<file path="config.mk">
export PLATFORM = ihp-sg13g2
export DESIGN_NAME = alu_exec_unit_flat
export DESIGN_NICKNAME = d
export VERILOG_FILES = /design/src/rtl/alu_exec_if.sv /design/src/rtl/alu_exec_unit.sv /design/src/flat_wrapper.sv
export SDC_FILE = /design/constraint.sdc
export NUM_CORES = 1
export LEC_CHECK = 0
export ABC_AREA = 1
export ABC_CLOCK_PERIOD_IN_PS = 3050
export BUFFER_PORTS_ARGS = -buffer_cell sg13g2_buf_4
export CORE_MARGIN = 20
export CORE_UTILIZATION = 50
export CTS_CLUSTER_DIAMETER = 100
export DETAILED_ROUTE_END_ITERATION = 8
export MAX_ROUTING_LAYER = Metal4
export PLACE_DENSITY = 0.73
export RECOVER_POWER = 50
export SLEW_MARGIN = 20
export SYNTH_ARGS = -nofsm -noshare
export SYNTH_HDL_FRONTEND = slang
export SYNTH_SLANG_ARGS = --single-unit
</file>
<file path="constraint.sdc">
create_clock -name clk -period 3.05 [get_ports clk]
set_clock_uncertainty 0.05 [all_clocks]
set_input_delay 0.4575 -clock clk [delete_from_list [all_inputs] [get_ports clk]]
set_output_delay 0.4575 -clock clk [all_outputs]
set_load 0.02 [all_outputs]
</file>
<file path="src/rtl/alu_exec_if.sv">
// Handshake bundle for alu_exec_unit: command channel in, result channel out.
// The consumer-facing side of the unit is the slave modport.
interface alu_exec_if #(
    parameter int N = 16
) ();
    logic         in_valid;
    logic         in_ready;
    logic [1:0]   alu_op;
    logic [N-1:0] operand_a;
    logic [N-1:0] operand_b;
    logic         out_valid;
    logic         out_ready;
    logic [N-1:0] result;
    logic         zero_flag;
    logic         carry_flag;

    modport slave (
        input  in_valid, alu_op, operand_a, operand_b, out_ready,
        output in_ready, out_valid, result, zero_flag, carry_flag
    );

    modport master (
        output in_valid, alu_op, operand_a, operand_b, out_ready,
        input  in_ready, out_valid, result, zero_flag, carry_flag
    );
endinterface

</file>
<file path="src/rtl/alu_exec_unit.sv">
// Valid/ready ALU: single-cycle ADD/SUB/AND, N-cycle shift-add MUL,
// result and flags held in DONE until the consumer takes them.
module alu_exec_unit #(
    parameter int N = 16
) (
    input  logic      clk,
    input  logic      rst,
    alu_exec_if.slave bus
);
    localparam int CW = $clog2(N) + 1;

    typedef enum logic [1:0] {
        S_IDLE = 2'd0,
        S_MUL  = 2'd1,
        S_DONE = 2'd2
    } state_t;

    state_t         r_state;
    logic [2*N-1:0] r_acc;
    logic [2*N-1:0] r_mcand;
    logic [N-1:0]   r_mplier;
    logic [CW-1:0]  r_cnt;
    logic [N-1:0]   r_result;
    logic           r_zero;
    logic           r_carry;
    logic           r_out_valid;

    logic [N:0]     w_sum;
    logic [N:0]     w_diff;
    logic [N-1:0]   w_alu_res;
    logic           w_alu_carry;
    logic [2*N-1:0] w_acc_next;

    // Single-cycle operations; bit N of the (N+1)-bit difference is the borrow.
    always_comb begin
        w_sum       = {1'b0, bus.operand_a} + {1'b0, bus.operand_b};
        w_diff      = {1'b0, bus.operand_a} - {1'b0, bus.operand_b};
        w_alu_res   = '0;
        w_alu_carry = 1'b0;
        case (bus.alu_op)
            2'd0: begin
                w_alu_res   = w_sum[N-1:0];
                w_alu_carry = w_sum[N];
            end
            2'd1: begin
                w_alu_res   = w_diff[N-1:0];
                w_alu_carry = w_diff[N];
            end
            2'd2: begin
                w_alu_res   = bus.operand_a & bus.operand_b;
                w_alu_carry = 1'b0;
            end
            default: begin
                w_alu_res   = '0;
                w_alu_carry = 1'b0;
            end
        endcase
    end

    // One shift-add step: add the shifted multiplicand when the current multiplier LSB is set.
    always_comb begin
        if (r_mplier[0]) begin
            w_acc_next = r_acc + r_mcand;
        end else begin
            w_acc_next = r_acc;
        end
    end

    assign bus.in_ready   = (r_state == S_IDLE) && !rst;
    assign bus.out_valid  = r_out_valid;
    assign bus.result     = r_result;
    assign bus.zero_flag  = r_zero;
    assign bus.carry_flag = r_carry;

    // Control FSM with datapath registers; reset discards any in-flight command.
    always_ff @(posedge clk) begin
        if (rst) begin
            r_state     <= S_IDLE;
            r_acc       <= '0;
            r_mcand     <= '0;
            r_mplier    <= '0;
            r_cnt       <= '0;
            r_result    <= '0;
            r_zero      <= 1'b0;
            r_carry     <= 1'b0;
            r_out_valid <= 1'b0;
        end else begin
            case (r_state)
                S_IDLE: begin
                    if (bus.in_valid) begin
                        if (bus.alu_op == 2'd3) begin
                            r_acc    <= '0;
                            r_mcand  <= {{N{1'b0}}, bus.operand_a};
                            r_mplier <= bus.operand_b;
                            r_cnt    <= '0;
                            r_state  <= S_MUL;
                        end else begin
                            r_result    <= w_alu_res;
                            r_zero      <= (w_alu_res == '0);
                            r_carry     <= w_alu_carry;
                            r_out_valid <= 1'b1;
                            r_state     <= S_DONE;
                        end
                    end else begin
                        r_state <= S_IDLE;
                    end
                end
                S_MUL: begin
                    r_acc    <= w_acc_next;
                    r_mcand  <= r_mcand << 1;
                    r_mplier <= r_mplier >> 1;
                    r_cnt    <= r_cnt + CW'(1);
                    if (r_cnt == CW'(N - 1)) begin
                        r_result    <= w_acc_next[N-1:0];
                        r_zero      <= (w_acc_next[N-1:0] == '0);
                        r_carry     <= |w_acc_next[2*N-1:N];
                        r_out_valid <= 1'b1;
                        r_state     <= S_DONE;
                    end else begin
                        r_state <= S_MUL;
                    end
                end
                S_DONE: begin
                    if (bus.out_ready) begin
                        r_out_valid <= 1'b0;
                        r_state     <= S_IDLE;
                    end else begin
                        r_state <= S_DONE;
                    end
                end
                default: begin
                    r_out_valid <= 1'b0;
                    r_state     <= S_IDLE;
                end
            endcase
        end
    end
endmodule
</file>
<file path="src/flat_wrapper.sv">
// flat-port wrapper written by rule: the top's interface ports become plain ports
module alu_exec_unit_flat 
#(
    parameter int N = 16
)
  (clk, rst, bus_in_valid, bus_alu_op, bus_operand_a, bus_operand_b, bus_out_ready, bus_in_ready, bus_out_valid, bus_result, bus_zero_flag, bus_carry_flag);
  alu_exec_if #(.N(N)) bus_i ();
  input  logic clk;
  input  logic rst;
  input wire logic [$bits(bus_i.in_valid)-1:0] bus_in_valid;
  input wire logic [$bits(bus_i.alu_op)-1:0] bus_alu_op;
  input wire logic [$bits(bus_i.operand_a)-1:0] bus_operand_a;
  input wire logic [$bits(bus_i.operand_b)-1:0] bus_operand_b;
  input wire logic [$bits(bus_i.out_ready)-1:0] bus_out_ready;
  output wire logic [$bits(bus_i.in_ready)-1:0] bus_in_ready;
  output wire logic [$bits(bus_i.out_valid)-1:0] bus_out_valid;
  output wire logic [$bits(bus_i.result)-1:0] bus_result;
  output wire logic [$bits(bus_i.zero_flag)-1:0] bus_zero_flag;
  output wire logic [$bits(bus_i.carry_flag)-1:0] bus_carry_flag;
  assign bus_i.in_valid = bus_in_valid;
  assign bus_i.alu_op = bus_alu_op;
  assign bus_i.operand_a = bus_operand_a;
  assign bus_i.operand_b = bus_operand_b;
  assign bus_i.out_ready = bus_out_ready;
  assign bus_in_ready = bus_i.in_ready;
  assign bus_out_valid = bus_i.out_valid;
  assign bus_result = bus_i.result;
  assign bus_zero_flag = bus_i.zero_flag;
  assign bus_carry_flag = bus_i.carry_flag;
  alu_exec_unit #(.N(N)) u_core (.clk(clk), .rst(rst), .bus(bus_i));
endmodule
</file>
==> results_dict.tcl <==
set metrics [dict create \
    vdd_drop_max_v 0.0119 \
    swShare_pct 21.4 \
    gr-usage-metal2_pct 23.0 \
    viasPerCell 5.64 \
    drv_fanout 1 \
    rows 43 \
    path_max_fanout 2 \
    ctsHoldBuffers 0 \
    cp-end-kind "flop" \
    antenna_found_initial 0 \
    clk_path_buf_depth 2 \
    final.min_clock_period_ps 3110 \
    clock-sinks 106 \
    post-route-cell-area_um2 17200 \
    placed_area_um2 15900 \
    ys_seq_area_share_pct 36.6 \
    crit_start "u_core.r_acc[0]" \
    coreArea_um2 27300 \
    rr_worst_depth 37 \
    drc_errors 0 \
    r2r_end "u_core.bus.carry_flag" \
    first_pass_iters 4 \
    yosysWarnings 1 \
    postRouteAntennaNets 0 \
    synth.distinct_cells 33 \
    clock_power_share_pct 31.9 \
    dp_slack_ps -58.0 \
    fin_nets 1494 \
    period_share_pct 102 \
    status "finished, violations left" \
    wirelength_um 30800 \
    path_depth 37 \
    timing.rr.start "u_core.r_acc[0]" \
    drv_slew 0 \
    tap-cell-count 0 \
    avgSynthCellArea_um2 12.2 \
    crit_end "u_core.bus.carry_flag" \
    report.final.hold_viol_count 0 \
    power_density_nw_per_um2 220 \
    clkTransAtPathRegs_ps 30 \
    slew_headroom_pct 81.9 \
    netlist_instances 1163 \
    tightest_slew_ps 453 \
    cp-start-kind "flop" \
    drtIter0Drc 421 \
    synth_area_leaders "dfrbpq_1 (37%), a21oi_1 (12%), nand2_1 (11%), nor2_1 (7.1%), o21ai_1 (5.4%)" \
    grt_max_degree 17 \
    grt_pass1_vias 7993 \
    cts_tree "done" \
    cpLargestDelayFamily "simple AND/OR/NAND/NOR gates" \
    cp_num_buf_inv 1 \
    finalSetupViolCount 2 \
    internal_power_mw 2.97 \
    io_buffers 57 \
    ys_ff_latch 106 \
    die_area_um2 43400 \
    busiest_layer "Metal2" \
    synth_top_cells_by_count "nand2_1 (213), a21oi_1 (188), nor2_1 (139)" \
    drive_gt1_share_pct 10.2 \
    ys.flop_type "dfrbpq_1" \
    insertion_delay_ps 300 \
    setup.worst_path.class "reg2reg" \
    required_ps 3180 \
    slowest_delay_ps 190 \
    grt_setup_unrepaired "yes" \
    critPathArrivalTime_ps 3240 \
    place.detailed.hpwl_um 23800 \
    cts_htree_levels 4 \
    diodes 0 \
    ioPinCount 58 \
    r2r_slack_ps -60 \
    p_seq_share_pct 53.5 \
    via_count 8230 \
    cts_buffers 17 \
    place_congestion 0.645 \
    yosysMostFrequentCell "nand2_1" \
    synth.top_cell.area_share_pct 36.6 \
    wl_per_cell_um 21.1 \
    areaGrowthSynthToFinish_pct 21.6 \
    netlist_area_um2 14200 \
    fp.dieW_um 208 \
    p_leak_nw 695 \
    grt_util_metal3_pct 15.4 \
    fmax_mhz 322 \
    grt_usage_pct 13.1 \
    worst_hold_path_type "reg2reg" \
    grt_remaining_overflow 0 \
    slowest_stage "dfrbpq_2" \
    p_sw_mw 0.810 \
    start_util_pct 51.9 \
    cts_root_buffer "buf_8" \
    max-cap-violations 0 \
    comb_power_share_pct 14.6 \
    grtUsagemetal4_pct 0.279 \
    violations "max-fanout violations, negative setup slack" \
    layout_setup_ws_ps -57.6 \
    die_h_um 208 \
    synth_top_area_cell "dfrbpq_1" \
    grt_pass1_wl_um 48000 \
    crit_top_cell "nand2_2" \
]
sequential cells by signal, summed over array words and instances, names as in the netlist:
register	cells
u_core.bus.zero_flag	1
u_core.r_cnt	5
u_core.r_state	2
u_core.r_acc	32
u_core.r_mplier	16
u_core.bus.out_valid	1
u_core.bus.result	16
u_core.r_mcand	32
u_core.bus.carry_flag	1
how the worst min path moves through the flow:
| stage | from | to | depth (start not counted) |
|---|---|---|---|
| floorplan | u_core.r_cnt[1] | u_core.r_cnt[1] | 2 |
| global placement | u_core.r_cnt[1] | u_core.r_cnt[1] | 2 |
| detailed placement | u_core.r_cnt[2] | u_core.r_cnt[2] | 2 |
| CTS | u_core.r_cnt[2] | u_core.r_cnt[2] | 2 |
| global route | u_core.r_cnt[2] | u_core.r_cnt[2] | 2 |
| finish | u_core.r_cnt[2] | u_core.r_cnt[2] | 2 |
layout make-up:
cell class | count | area, µm²
timing repair buffer | 221 | 1880
multi-input combinational | 891 | 7990
tie | 106 | 769
clock inverter | 6 | 32.7
clock buffer | 17 | 749
inverter | 113 | 619
sequential | 106 | 5200
fill | 1563 | 10100
routing by layer:
layer | up-vias | wire, µm
Metal2 | 3665 | 16000
Metal3 | 204 | 13700
Metal1 | 4361 | -
Metal4 | 0 | 1190
Metal5 | - | 0
tightest hold or removal path, cell delays in order (launching register included):
cell and delay [ps]:
dfrbpq_1 180, a21oi_1 40, nor3_1 40
power by group through the flow:
stage	clock network [mW]	logic (mW)	registers, mW
after global placement	0	0.529	2.04
after CTS	1.23	0.539	2.02
final	1.21	0.554	2.02
after global routing	1.28	0.617	2.03
after floorplan	0	0.352	2.04
after detailed placement	0	0.536	2.04
metrics by stage:
step	total power [mW]	hold WS, ps	util, %	setup TNS, ps	instances
5_1_grt	3.93	272	63.1	-1150	1460
3_5_place_dp	2.58	239	58.4	-94.4	1367
3_3_place_gp	2.57	231	58.4	0	1367
2_1_floorplan	2.39	220	-	0	1268
4_1_cts	3.79	247	62.2	0	1426
6_report	3.78	242	63.1	-91.2	1460
cell usage in the layout (no fill, tap or decap), drive strengths merged:
cell type,count
mux2,1
dfrbpq,106
tiehi,106
nor2,143
nor2b,31
buf,238
nor3,11
nand3b,5
or2,11
a21oi,196
nor4,5
xor2,11
and2,1
nand3,49
nand4,2
nand2b,57
nand2,243
xnor2,14
o21ai,85
a21o,3
a22oi,19
a221oi,4
inv,119
cell families after synthesis:
logic type      share of synthesized area (%)
mux                                     0.128
xor+xnor                                 2.56
buf+inv                                  7.90
other cells                            0.0512
simple gates                             32.3
flops                                    36.6
compound gates                           20.4
timing repair:
| action | 4_1_cts | 5_1_grt |
|---|---|---|
| pin swaps | 7 | 20 |
| setup buffers | 36 | 40 |
| gates resized for setup | 3 | 33 |
| setup endpoints to repair | 1 | 7 |
Power figures use the tool's default switching activity.
